$ cat src/rtl/imem_loader_if.sv
// Byte-stream loader bus: start/length command, byte source handshake,
// instruction-memory write port and loader status towards the core.
interface imem_loader_if #(
    parameter int ADDR_W = 9
);
    logic              start;
    logic [7:0]        length;
    logic              byte_valid;
    logic [7:0]        byte_data;
    logic              byte_ready;
    logic              imem_we;
    logic [ADDR_W-1:0] imem_addr;
    logic [31:0]       imem_wdata;
    logic              core_rst;
    logic              busy;
    logic              done;
    logic              err;

    // Host / byte source side
    modport master (
        output start, length, byte_valid, byte_data,
        input  byte_ready, imem_we, imem_addr, imem_wdata,
        input  core_rst, busy, done, err
    );

    // Loader side
    modport slave (
        input  start, length, byte_valid, byte_data,
        output byte_ready, imem_we, imem_addr, imem_wdata,
        output core_rst, busy, done, err
    );
endinterface

$ cat src/rtl/imem_loader.sv
// Instruction-memory loader: assembles little-endian 32-bit words from a
// byte stream, writes them to consecutive word addresses, and holds the
// processor in reset until the whole program has been written.
module imem_loader #(
    parameter int DEPTH_WORDS = 128,
    parameter int ADDR_W      = 9
) (
    input  logic         clk,
    input  logic         rst,
    imem_loader_if.slave bus
);

    typedef enum logic [1:0] {
        IDLE  = 2'd0,
        LOAD  = 2'd1,
        WRITE = 2'd2,
        DONE  = 2'd3
    } state_t;

    state_t            r_state;
    logic [7:0]        r_len;
    logic [7:0]        r_word_idx;
    logic [1:0]        r_byte_idx;
    logic [23:0]       r_word;
    logic              r_byte_ready;
    logic              r_imem_we;
    logic [ADDR_W-1:0] r_imem_addr;
    logic [31:0]       r_imem_wdata;
    logic              r_core_rst;
    logic              r_busy;
    logic              r_done;
    logic              r_err;

    logic              w_len_ok;
    logic              w_hs;
    logic [7:0]        w_word_nxt;

    assign w_len_ok   = (bus.length != 8'd0) &&
                        ({24'd0, bus.length} <= 32'(DEPTH_WORDS));
    // byte_ready is only ever high in LOAD, so this is the transfer condition
    assign w_hs       = bus.byte_valid & r_byte_ready;
    assign w_word_nxt = r_word_idx + 8'd1;

    // Collect bytes 0..2 of the current word; byte 3 goes straight to wdata
    always_ff @(posedge clk) begin
        if (w_hs) begin
            case (r_byte_idx)
                2'd0:    r_word[7:0]   <= bus.byte_data;
                2'd1:    r_word[15:8]  <= bus.byte_data;
                2'd2:    r_word[23:16] <= bus.byte_data;
                default: r_word        <= r_word;
            endcase
        end
    end

    // Loader FSM with all outputs registered
    always_ff @(posedge clk) begin
        if (rst) begin
            r_state      <= IDLE;
            r_len        <= 8'd0;
            r_word_idx   <= 8'd0;
            r_byte_idx   <= 2'd0;
            r_byte_ready <= 1'b0;
            r_imem_we    <= 1'b0;
            r_imem_addr  <= '0;
            r_imem_wdata <= 32'd0;
            r_core_rst   <= 1'b1;
            r_busy       <= 1'b0;
            r_done       <= 1'b0;
            r_err        <= 1'b0;
        end else begin
            case (r_state)
                IDLE: begin
                    if (bus.start) begin
                        if (w_len_ok) begin
                            r_len        <= bus.length;
                            r_word_idx   <= 8'd0;
                            r_byte_idx   <= 2'd0;
                            r_err        <= 1'b0;
                            r_core_rst   <= 1'b1;
                            r_busy       <= 1'b1;
                            r_byte_ready <= 1'b1;
                            r_state      <= LOAD;
                        end else begin
                            // Bad length: flag it, leave everything else alone
                            r_err <= 1'b1;
                        end
                    end
                end
                LOAD: begin
                    if (w_hs) begin
                        r_byte_idx <= r_byte_idx + 2'd1;
                        if (r_byte_idx == 2'd3) begin
                            r_imem_wdata <= {bus.byte_data, r_word};
                            r_imem_addr  <= ADDR_W'({r_word_idx, 2'b00});
                            r_imem_we    <= 1'b1;
                            r_byte_ready <= 1'b0;
                            r_state      <= WRITE;
                        end
                    end
                end
                WRITE: begin
                    r_imem_we  <= 1'b0;
                    r_word_idx <= w_word_nxt;
                    if (w_word_nxt == r_len) begin
                        r_busy     <= 1'b0;
                        r_done     <= 1'b1;
                        r_core_rst <= 1'b0;
                        r_state    <= DONE;
                    end else begin
                        r_byte_ready <= 1'b1;
                        r_state      <= LOAD;
                    end
                end
                DONE: begin
                    r_done  <= 1'b0;
                    r_state <= IDLE;
                end
                default: r_state <= IDLE;
            endcase
        end
    end

    assign bus.byte_ready = r_byte_ready;
    assign bus.imem_we    = r_imem_we;
    assign bus.imem_addr  = r_imem_addr;
    assign bus.imem_wdata = r_imem_wdata;
    assign bus.core_rst   = r_core_rst;
    assign bus.busy       = r_busy;
    assign bus.done       = r_done;
    assign bus.err        = r_err;

endmodule

$ cat src/flat_wrapper.sv
// flat-port wrapper written by rule: the top's interface ports become plain ports
module imem_loader_flat 
#(
    parameter int DEPTH_WORDS = 128,
    parameter int ADDR_W      = 9
)
  (clk, rst, bus_start, bus_length, bus_byte_valid, bus_byte_data, bus_byte_ready, bus_imem_we, bus_imem_addr, bus_imem_wdata, bus_core_rst, bus_busy, bus_done, bus_err);
  imem_loader_if #(.ADDR_W(ADDR_W)) bus_i ();
  input  logic clk;
  input  logic rst;
  input wire logic [$bits(bus_i.start)-1:0] bus_start;
  input wire logic [$bits(bus_i.length)-1:0] bus_length;
  input wire logic [$bits(bus_i.byte_valid)-1:0] bus_byte_valid;
  input wire logic [$bits(bus_i.byte_data)-1:0] bus_byte_data;
  output wire logic [$bits(bus_i.byte_ready)-1:0] bus_byte_ready;
  output wire logic [$bits(bus_i.imem_we)-1:0] bus_imem_we;
  output wire logic [$bits(bus_i.imem_addr)-1:0] bus_imem_addr;
  output wire logic [$bits(bus_i.imem_wdata)-1:0] bus_imem_wdata;
  output wire logic [$bits(bus_i.core_rst)-1:0] bus_core_rst;
  output wire logic [$bits(bus_i.busy)-1:0] bus_busy;
  output wire logic [$bits(bus_i.done)-1:0] bus_done;
  output wire logic [$bits(bus_i.err)-1:0] bus_err;
  assign bus_i.start = bus_start;
  assign bus_i.length = bus_length;
  assign bus_i.byte_valid = bus_byte_valid;
  assign bus_i.byte_data = bus_byte_data;
  assign bus_byte_ready = bus_i.byte_ready;
  assign bus_imem_we = bus_i.imem_we;
  assign bus_imem_addr = bus_i.imem_addr;
  assign bus_imem_wdata = bus_i.imem_wdata;
  assign bus_core_rst = bus_i.core_rst;
  assign bus_busy = bus_i.busy;
  assign bus_done = bus_i.done;
  assign bus_err = bus_i.err;
  imem_loader #(.DEPTH_WORDS(DEPTH_WORDS), .ADDR_W(ADDR_W)) u_core (.clk(clk), .rst(rst), .bus(bus_i));
endmodule
$ cat config.mk
export PLATFORM = asap7
export DESIGN_NAME = imem_loader_flat
export DESIGN_NICKNAME = d
export VERILOG_FILES = /design/src/rtl/imem_loader_if.sv /design/src/rtl/imem_loader.sv /design/src/flat_wrapper.sv
export SDC_FILE = /design/constraint.sdc
export NUM_CORES = 1
export LEC_CHECK = 0
export ABC_AREA = 1
export BUFFER_PORTS_ARGS = -buffer_cell BUFx2_ASAP7_75t_R
export CORE_UTILIZATION = 64
export CORNER = BC
export CTS_BUF_LIST = BUFx4_ASAP7_75t_R
export DETAILED_ROUTE_END_ITERATION = 7
export HOLD_SLACK_MARGIN = 12.0
export PLACE_DENSITY = 0.89
export SLEW_MARGIN = 20
export SYNTH_ARGS = -nofsm -noshare
export SYNTH_HDL_FRONTEND = slang
export SYNTH_SLANG_ARGS = --single-unit
$ cat constraint.sdc
# times in ps, capacitances in fF
create_clock -name clk -period 405 [get_ports clk]
set_input_delay 81 -clock clk [delete_from_list [all_inputs] [get_ports clk]]
set_output_delay 81 -clock clk [all_outputs]
set_load 5 [all_outputs]
-- Word level (Yosys, flattened, before mapping)
Cells that the tools add are included.
- eq/ne operators: 13
- mux-type cells: 27
- bitwise logic cells: 1
- reductions and logical operators: 22
- magnitude comparators: 1
- add/sub/neg operators: 2
- operator list (kind ; count):
    $mux W2 ; 8
    $mux W8 ; 2
    $pmux W8 S2 ; 1
    $reduce_and A3 Y1 ; 4
    $reduce_and A4 Y1 ; 3
    $mux W1 ; 10
    $reduce_and A2 Y1 ; 5
    $add A8 B1 Y8 const B ; 1
    $eq A2 B2 Y1 const B ; 4
    $eq A8 B8 Y1 ; 1
    $le A8 B8 Y1 const B ; 1
    $ne A2 B1 Y1 const B ; 4
    $pmux W2 S4 ; 1
    $reduce_bool A2 Y1 ; 4
    $reduce_bool A8 Y1 ; 1
    $pmux W1 S2 ; 3
    $reduce_and A6 Y1 ; 1
    $eq A2 B1 Y1 const B ; 2
    $logic_not A2 Y1 ; 2
    $ne A2 B2 Y1 const B ; 2
    $pmux W2 S2 ; 1
    $pmux W1 S3 ; 1
    $reduce_bool A3 Y1 ; 1
    $add A2 B1 Y2 const B ; 1
    other kinds (2) ; 2
- output and inout port bits: 47
- register bits: 89
- word-level logic and storage cells: 81
- input bits: 20

-- Logic depth before layout (Yosys ltp)
Gate-level depths: netlist of the first run.
- depth in word-level cells: 5
- gate-level depth with buffers: 11
- mapped depth without buffers: 10

-- Worst setup path after synthesis of the first run
Ideal clock, no wire load.
- kind: in2reg
- from: in bus_length[6]
- to: reg u_core.r_word_idx[4]
- setup slack: 184.5 ps
- buffers on the path: 0
- arrival: 205.4 ps
- library setup time: 15.0 ps
- required time: 390.0 ps
- stages on the path: 8
- cells stage by stage: NOR3x1 > NAND3x1 > XOR2x2 > AO21x1 > AND2x2 > INVx1 > AO21x1 > AND2x2
- cells in the longest elaborated chain, start to end: 4
- elaborated cells on any way between the ends: 5
- classes of those cells: order compare: 1; eq/ne: 1; reduce/logical: 3
- RTL lines (element ; RTL line ; text):
    start: declaration ; flat_wrapper.sv:12 ; input wire logic [$bits(bus_i.length)-1:0] bus_length;
    $le A8 B8 Y1 / $reduce_bool A8 Y1 (equally long branches) ; imem_loader.sv:39, imem_loader.sv:38 ;
    $logic_and A1 B1 Y1 (*) ; imem_loader.sv:38 ; assign w_len_ok = (bus.length != 8'd0) &&
    $ne A2 B1 Y1 (no line) (*) ; -- ;
    $reduce_and A3 Y1 (no line) (*) ; -- ;
    end signal: assignment ; imem_loader.sv:104 ; r_word_idx <= w_word_nxt;
    end: declaration ; imem_loader.sv:22 ; logic [7:0] r_word_idx;
Every way passes the cells marked *; elsewhere a longest branch is shown, timed or not.
A chain may end at the register's enable or synchronous reset.

-- Final worst setup path of the first run
- from: reg u_core.r_state[1]
- to: reg u_core.r_imem_addr[3] (netlist: u_core.bus.imem_addr[3])
- cells in the longest elaborated chain, start to end: 2
- RTL lines (element ; RTL line ; text):
    start: declaration ; imem_loader.sv:20 ; state_t r_state;
    start signal: assignment ; imem_loader.sv:59 ; r_state <= IDLE;
    start signal: assignment ; imem_loader.sv:83 ; r_state <= LOAD;
    start signal: assignment ; imem_loader.sv:98 ; r_state <= WRITE;
    $eq A2 B1 Y1 ; imem_loader.sv:72 ; case (r_state)
    $reduce_and A3 Y1 (no line) ; -- ;
    end signal: assignment ; imem_loader.sv:95 ; r_imem_addr <= ADDR_W'({r_word_idx, 2'b00});
    end: declaration ; imem_loader.sv:27 ; logic [ADDR_W-1:0] r_imem_addr;
Every way passes these cells.

==> qor.csv, run 1 <==
stage;metric;value;unit
synthesis;yosys.area.top_type_share;44.1;%
cts;ctsHtreeMaxLevel;3;
synthesis;biggest_area_consumer_among_synthesized_cells;DFFHQNx1;
die;coreArea;90.3;um2
synthesis;synth-warning-count;1;
worst_setup_path;cp_data_required_time;452;ps
sta;slew_headroom;59.1;%
finish;nNetsFinal;540;
routing;routedWlPerCell;1.53;um
global_routing;grt_pass1_vias;3533;
worst_setup_path;timing.setup.critical_path_class;reg -> reg;
routing;drtAntennaViolNets;0;
sta;maxSlewViolCount;0;
cts;post-cts-setup-buffers;0;
worst_setup_path;setup.worst_path.end_class;register;
synthesis;synth_area_leaders;DFFHQNx1 (44%), NAND2x1 (9.5%), OA211x2 (9.5%);
cts;cts_sinks;89;
synthesis;synth_compound_gate_area_share;19.6;%
finish;flow.area_growth_from_synthesis;11.9;%
global_routing;grt_first_pass_wirelength;1.54;mm
worst_setup_path;worst_ep_arrival_time;292;ps
cts;clock-root-buffer;BUFx4;
sta;setup_repair_after_global_routing_missed_its_margin;no;
synthesis;fraction_of_the_yosys_area_taken_by_sequential_cells;44.1;%
die;die_width;11.6;um
synthesis;post_synth_xor_area_fraction;2.78;%
sta;report.final.hold_viol_count;0;
die;die_area;134;um2
synthesis;synth_top_flop_cell;DFFHQNx1;
hold_path;holdPathStages;1;
worst_setup_path;biggest_fanout_along_the_worst_timing_path;33;
die;floorplan.initialDensity;65.1;%
synthesis;synthesis.area_per_instance;0.125;um2
die;chipHeight;11.6;um
synthesis;syn-instance-count;469;
sta;final.setup.tns;0;ps
synthesis;area_fraction_in_and_or_nand_and_nor_cells_after_synthesis;22.7;%
sta;tightest_slew;131;ps
worst_setup_path;startpoint_type;register;
place;place.detailed.hpwl;670;um
worst_setup_path;cpMaxStageDelayCell;DFFHQNx1;
routing;drt_iter0_drc;117;
cts;worstSkewPairLatency;49;ps
sta;setup_viol;0;
cts;cts_tree;done;
finish;antenna_cells_inserted;0;
routing;drt_pass1_iterations;4;
routing;dr_total_vias;3753;
synthesis;synth_most_common_cell;INVx1;
synthesis;synthDistinctLibCells;24;
global_routing;maximum_number_of_pins_on_one_net_before_global_route_repair;44;
power;ir_drop;3460;uV
synthesis;yosys-top-cells-count;INVx1 (94), DFFHQNx1 (89), NAND2x1 (64);
synthesis;yosys_register_bits;89;
sta;min_period_over_period;60.5;%
routing;routed_wirelength;912;um
power;power_density_over_the_cells;11100;nW/um2
global_routing;groute.usage.overall;8.56;%
cts;cts_buffers;9;
finish;fin_area;65.8;um2
sta;post-route-min-period;245;ps
cts;clk_pin_slew;24;ps
place;buffer_ports.inserted;64;
routing;post_drt_via_cell_ratio;6.31;
sta;holdWs;39.2;ps
worst_setup_path;reg2reg_depth;7;
synthesis;synth_comb_area_leader;simple AND/OR/NAND/NOR gates;
hold_path;hold_path.class;reg -> reg;
worst_setup_path;path_cells;INVx1 -> NOR2x1 -> AND2x2 -> NAND2x2 -> BUFx3 -> NAND2x1 -> OA211x2;
global_routing;global_route.overflow_total;0;
cts;ctsLongestPathBuffers;2;
finish;final.fill_count;437;
power;p_leak;40.5;nW
outcome;run_status;finished, final reports clean;
sta;finalClockSkew;3.96;ps
sta;max_freq;4080;MHz
synthesis;synth_fa_ha_area_share;0;%
synthesis;mappedNetlistArea;58.8;um2
die;core.rowCount;35;
place;gp_routability_congestion;0.525;
routing;drt_drc_violations_left;0;
cts;cts_hold_buf;0;
finish;final_layout_size_suffix_gt1_share;31.2;%
die;num_io_pins;67;
cts;postCtsResizedCells;0;
place;placed_instance_area;63.8;um2
worst_setup_path;cpPeakStageDelay;56;ps
synthesis;ffs_w_async_s_r_synth;0;%
run;max-cap-violations;0;
==> flip-flops by register name, summed over array words and instances, names as in the netlist, 2 cells and up <==
| name | flops |
|---|---|
| u_core.r_word | 24 |
| u_core.r_word_idx | 8 |
| u_core.r_len | 8 |
| u_core.bus.imem_wdata | 32 |
| u_core.bus.imem_addr | 7 |
| u_core.r_byte_idx | 2 |
| u_core.r_state | 2 |
==> critical path, delay by kind of cell (launching register included) <==
| kind | cells | cell delay [ps] |
|---|---|---|
| and+or+nand+nor | 4 | 85 |
| AOI/OAI and AO/OA | 1 | 27 |
| buffers and inverters | 2 | 59 |
| DFF | 1 | 56 |
==> metal layers <==
layer | vias up | part of all wire (%) | routed length, um | track usage, %
M7 | - | 0 | 0 | 0
M6 | 0 | 0 | 0 | 0
M5 | 0 | 3.4 | 31 | 2.74
M4 | 37 | 8.2 | 75 | 2.62
M3 | 173 | 46 | 422 | 16.5
M2 | 1984 | 42 | 381 | 20.2
M1 | 1559 | - | - | -
==> layout make-up <==
| type | instances | area (um2) | share of cell area (%) |
|---|---|---|---|
| clock inverter | 6 | 1.04 | 1.57 |
| sequential | 89 | 26.0 | 39.4 |
| timing repair buffer | 67 | 4.99 | 7.58 |
| multi-input combinational | 257 | 26.6 | 40.4 |
| tap | 70 | 2.04 | 3.10 |
| tie | 2 | 0.0875 | 0.133 |
| inverter | 94 | 4.11 | 6.25 |
| clock buffer | 10 | 1.02 | 1.55 |
==> through the flow <==
stage                     total power [W]  util [%]  setup slack, ps  instances
final                            0.000733      72.9              160        595
after global routing             0.000751      72.9              153        595
after CTS                        0.000734      72.9              167        595
after detailed placement         0.000546      70.6              128        579
after global placement           0.000545      70.6              132        579
after floorplan                  0.000532         -              185        470
==> final timing paths <==
kind,from,to,slack (ps)
worst min-delay path,u_core.bus.byte_ready,u_core.bus.byte_ready,39
worst max register to register,u_core.r_state[1],u_core.bus.imem_addr[3],160
worst min register to register,u_core.bus.byte_ready,u_core.bus.byte_ready,39
worst max-delay path,u_core.r_state[1],u_core.bus.imem_addr[3],160
==> cell usage in the layout, fill, tap and decap left out, types with 2 or more instances in the layout <==
| cell | Yosys | final |
|---|---|---|
| INVx1 | 94 | 94 |
| BUFx3 | 0 | 2 |
| AND2x2 | 14 | 14 |
| NAND2x1 | 64 | 63 |
| BUFx4 | 0 | 10 |
| AOI21x1 | 10 | 10 |
| XOR2x1 | 2 | 2 |
| XNOR2x2 | 2 | 2 |
| BUFx2 | 26 | 64 |
| DFFHQNx1 | 89 | 89 |
| AO21x1 | 35 | 35 |
| OA21x2 | 3 | 3 |
| INVx3 | 0 | 2 |
| OAI21x1 | 10 | 10 |
| NAND2x2 | 2 | 3 |
| NOR3x1 | 4 | 4 |
| NOR2x2 | 2 | 2 |
| OA211x2 | 48 | 48 |
| NAND3x1 | 6 | 6 |
| NOR2x1 | 39 | 39 |
| XOR2x2 | 6 | 6 |
| AND3x1 | 7 | 7 |
| TIELOx1 | 1 | 2 |
==> cell families (layout without fill, tap and decap cells) <==
kind of cell,after synthesis,count (layout)
compound gates,107,107
flops,89,89
xor+xnor,10,10
other cells,1,2
buf+inv,122,177
simple gates,140,140
==> report_power, final <==
group          leakage (nW)  internal, W  switching, W  total, W
Combinational          25.2    0.0000590     0.0000607  0.000120
Sequential             14.0     0.000387     0.0000262  0.000413
Clock                  1.25    0.0000719      0.000128  0.000200
(Power assumes the default switching activity.)
==> run 2: changes to the inputs <==
--- a/config.mk
+++ b/config.mk
@@ -7,12 +7,12 @@
 export LEC_CHECK = 0
 export ABC_AREA = 1
 export BUFFER_PORTS_ARGS = -buffer_cell BUFx2_ASAP7_75t_R
-export CORE_UTILIZATION = 64
+export CORE_UTILIZATION = 59
 export CORNER = BC
 export CTS_BUF_LIST = BUFx4_ASAP7_75t_R
 export DETAILED_ROUTE_END_ITERATION = 7
 export HOLD_SLACK_MARGIN = 12.0
-export PLACE_DENSITY = 0.89
+export PLACE_DENSITY = 0.83
 export SLEW_MARGIN = 20
 export SYNTH_ARGS = -nofsm -noshare
 export SYNTH_HDL_FRONTEND = slang
==> constraint.sdc (replaced) <==
# times in ps, capacitances in fF
create_clock -name clk -period 250 [get_ports clk]
set_input_delay 50 -clock clk [delete_from_list [all_inputs] [get_ports clk]]
set_output_delay 50 -clock clk [all_outputs]
set_load 5 [all_outputs]
==> run 2 against run 1 <==
Against the previous run:
- core utilization shrank 4.5 points
- final area increased by 0.35%
- wire length rose by 3.3%
- non-clock buffer count grew 5
- sequential share of layout area is 0.14 points lower
- global-route usage decreased by 0.29 points
- sequential cell count did not move
- combinational power up 64%
- first-iteration DRC count is 18% lower
- power rose by 61%
- critical endpoint is now u_core.bus.busy
==> qor.csv, run 2 (same netlist as run 1, synthesis figures left out) <==
stage;metric;value;unit;change
worst_setup_path;wp_buf_inv;0;;-2
die;floorplan.initialDensity;60.9;%;-4.2 points
die;die_width;12.0;um;+3.4%
worst_setup_path;reg2reg_from;u_core.r_word_idx[2];;
die;chipHeight;12.0;um;+3.4%
die;core.rowCount;36;;+2.9%
cts;post-cts-setup-buffers;0;;unchanged
global_routing;grt_first_pass_wirelength;1.60;mm;+3.6%
hold_path;min_delay_worst_endpoint;u_core.r_word[13];;
cts;cts_hold_buf;0;;unchanged
hold_path;min_from;bus_byte_data[5];;
outcome;run_status;finished, final reports clean;;
finish;layout.cells.most_common;INVx1;;
worst_setup_path;timing.critical_path.depth;9;;+2
cts;ctsLongestPathBuffers;2;;unchanged
worst_setup_path;setup.worst_path.end_class;register;;
sta;post-route-min-period;216;ps;-28.5 ps
worst_setup_path;gate_family_responsible_for_the_most_delay_along_the_worst_path;simple AND/OR/NAND/NOR gates;;
cts;cts_sinks;89;;unchanged
worst_setup_path;cpMaxStageDelayCell;DFFHQNx1;;
power;power_density_over_the_cells;17900;nW/um2;+61%
sta;min_period_over_period;86.6;%;+26 points
routing;drt_pass1_iterations;2;;-2
die;num_io_pins;67;;unchanged
global_routing;grt_pass1_vias;3494;;-1.1%
cts;clk_pin_slew;21;ps;-3 ps
worst_setup_path;biggest_fanout_along_the_worst_timing_path;4;;-88%
cts;clock-root-buffer;BUFx4;;
routing;drt-m2-wl;378;um;-0.79%
sta;finalClockSkew;3.16;ps;-0.801 ps
routing;post_drt_via_cell_ratio;6.19;;-1.8%
routing;detailroute.wirelength.m3;440;um;+4.3%
cts;postCtsResizedCells;0;;unchanged
cts;cts_tree;done;;
sta;tightest_slew;103;ps;-28.1 ps
routing;routedWlPerCell;1.56;um;+2.1%
finish;flow.area_growth_from_synthesis;12.3;%;
power;p_leak;41.0;nW;+1.2%
cts;cts_buffers;9;;unchanged
die;coreArea;96.6;um2;+6.9%
run;max-cap-violations;0;;unchanged
sta;maxSlewViolCount;0;;unchanged
worst_setup_path;path_cells;NOR2x1 -> NAND2x2 -> XOR2x1 -> XOR2x2 -> NAND2x1 -> NOR3x1 -> NAND2x1 -> OAI21x1 -> AOI21x1;;
finish;antenna_cells_inserted;0;;unchanged
routing;m4RoutedLength;87;um;+16%
routing;routed_wirelength;942;um;+3.3%
cts;ctsHtreeMaxLevel;3;;unchanged
power;ir_drop;6450;uV;+86%
finish;post-route-util;68.4;%;-4.5 points
worst_setup_path;startpoint_type;register;;
place;place.detailed.hpwl;693;um;+3.5%
worst_setup_path;reg2reg_depth;9;;+2
sta;setup_viol;0;;unchanged
finish;final_layout_size_suffix_gt1_share;31.9;%;+0.65 points
routing;drt_iter0_drc;96;;-18%
routing;drtAntennaViolNets;0;;unchanged
finish;mostFrequentLayoutCells;INVx1 (94), DFFHQNx1 (89), BUFx2 (65), NAND2x1 (63), OA211x2 (48);;
place;gp_routability_congestion;0.522;;-0.55%
place;buffer_ports.inserted;64;;unchanged
worst_setup_path;ff2ff_setup_slack;34;ps;-126 ps
finish;multiInputGateArea;26.6;um2;unchanged
sta;final.setup.tns;0;ps;unchanged
worst_setup_path;worst_ep_arrival_time;255;ps;-37 ps
global_routing;global_route.overflow_total;0;;unchanged
worst_setup_path;cp_data_required_time;289;ps;-163 ps
sta;setup_repair_after_global_routing_missed_its_margin;no;;
global_routing;groute.usage.overall;8.28;%;-0.29 points
worst_setup_path;timing.rr.end;u_core.bus.busy;;
finish;final_cell_count_no_fill;602;;+1.2%
cts;worstSkewPairLatency;48;ps;about the same
sta;setup_ws;33.5;ps;-126 ps
routing;topmost_layer_with_routed_signal_wires;M5;;
worst_setup_path;path_common_cell;NAND2x1;;
routing;drt_drc_violations_left;0;;unchanged
routing;dr_total_vias;3728;;-0.67%
sta;max_freq;4620;MHz;+13%
sta;report.final.hold_viol_count;0;;unchanged
global_routing;maximum_number_of_pins_on_one_net_before_global_route_repair;49;;+11%
sta;holdWs;17.4;ps;-21.7 ps
place;pre_cts_ws;34.0;ps;-94.4 ps
sta;slew_headroom;67.9;%;+8.8 points
finish;final.fill_count;526;;+20%
finish;largest_register_ff_count;32;;unchanged
die;die_area;144;um2;+7.0%
hold_path;holdPathStages;2;;+1
finish;sequential_cell_area;26.0;um2;unchanged
place;placedCellCount;585;;+1.0%
hold_path;hold_path.class;in -> reg;;
worst_setup_path;cpPeakStageDelay;52;ps;-5 ps
worst_setup_path;timing.setup.critical_path_class;reg -> reg;;
finish;nNetsFinal;545;;+0.93%
==> run 2: cell count changes in the layout (fill, tap and decap cells not counted) <==
cell and change:
CKINVDCx6p67 -1, INVx5 -1, BUFx3 +4, INVx2 +1, INVx3 -1, BUFx4 +1, INVx6 +1, BUFx2 +1
==> run 2: layout make-up <==
type | instances | area share, %
Clock inverter | 5 | 1.04
Multi-Input combinational cell | 257 | 40.2
Clock buffer | 11 | 1.70
Timing Repair Buffer | 72 | 8.19
Tap cell | 72 | 3.18
Sequential cell | 89 | 39.3
Inverter | 94 | 6.23
Tie cell | 2 | 0.132
==> run 2: power breakdown <==
part | internal (W) | switching [W]
Combinational | 0.0000965 | 0.000101
Clock | 0.000120 | 0.000196
Sequential | 0.000627 | 0.0000418
Total | 0.000844 | 0.000339
==> run 2: worst max path at each step <==
stage | startpoint | endpoint | slack, ps
floorplan | u_core.r_word_idx[2] | u_core.bus.core_rst | 43
global placement | bus_length[6] | u_core.r_word_idx[5] | 37
detailed placement | bus_length[6] | u_core.r_word_idx[2] | 34
CTS | u_core.r_word_idx[2] | u_core.bus.busy | 34
global route | u_core.r_word_idx[2] | u_core.bus.byte_ready | 26
finish | u_core.r_word_idx[2] | u_core.bus.busy | 34
==> run 2: per-stage QoR <==
step	power, W	area, um2
final	0.00118	66.0
after floorplan	0.000861	58.9
after CTS	0.00119	66.0
after detailed placement	0.000888	64.2
after global routing	0.00121	66.0
after global placement	0.000884	64.2
==> run 2: metal layers <==
metal	track usage, %	vias to the layer above
M1	-	1569
M2	19.1	1931
M3	15.4	184
M4	3.12	44
M5	3.09	0
M6	0	0
M7	0	-
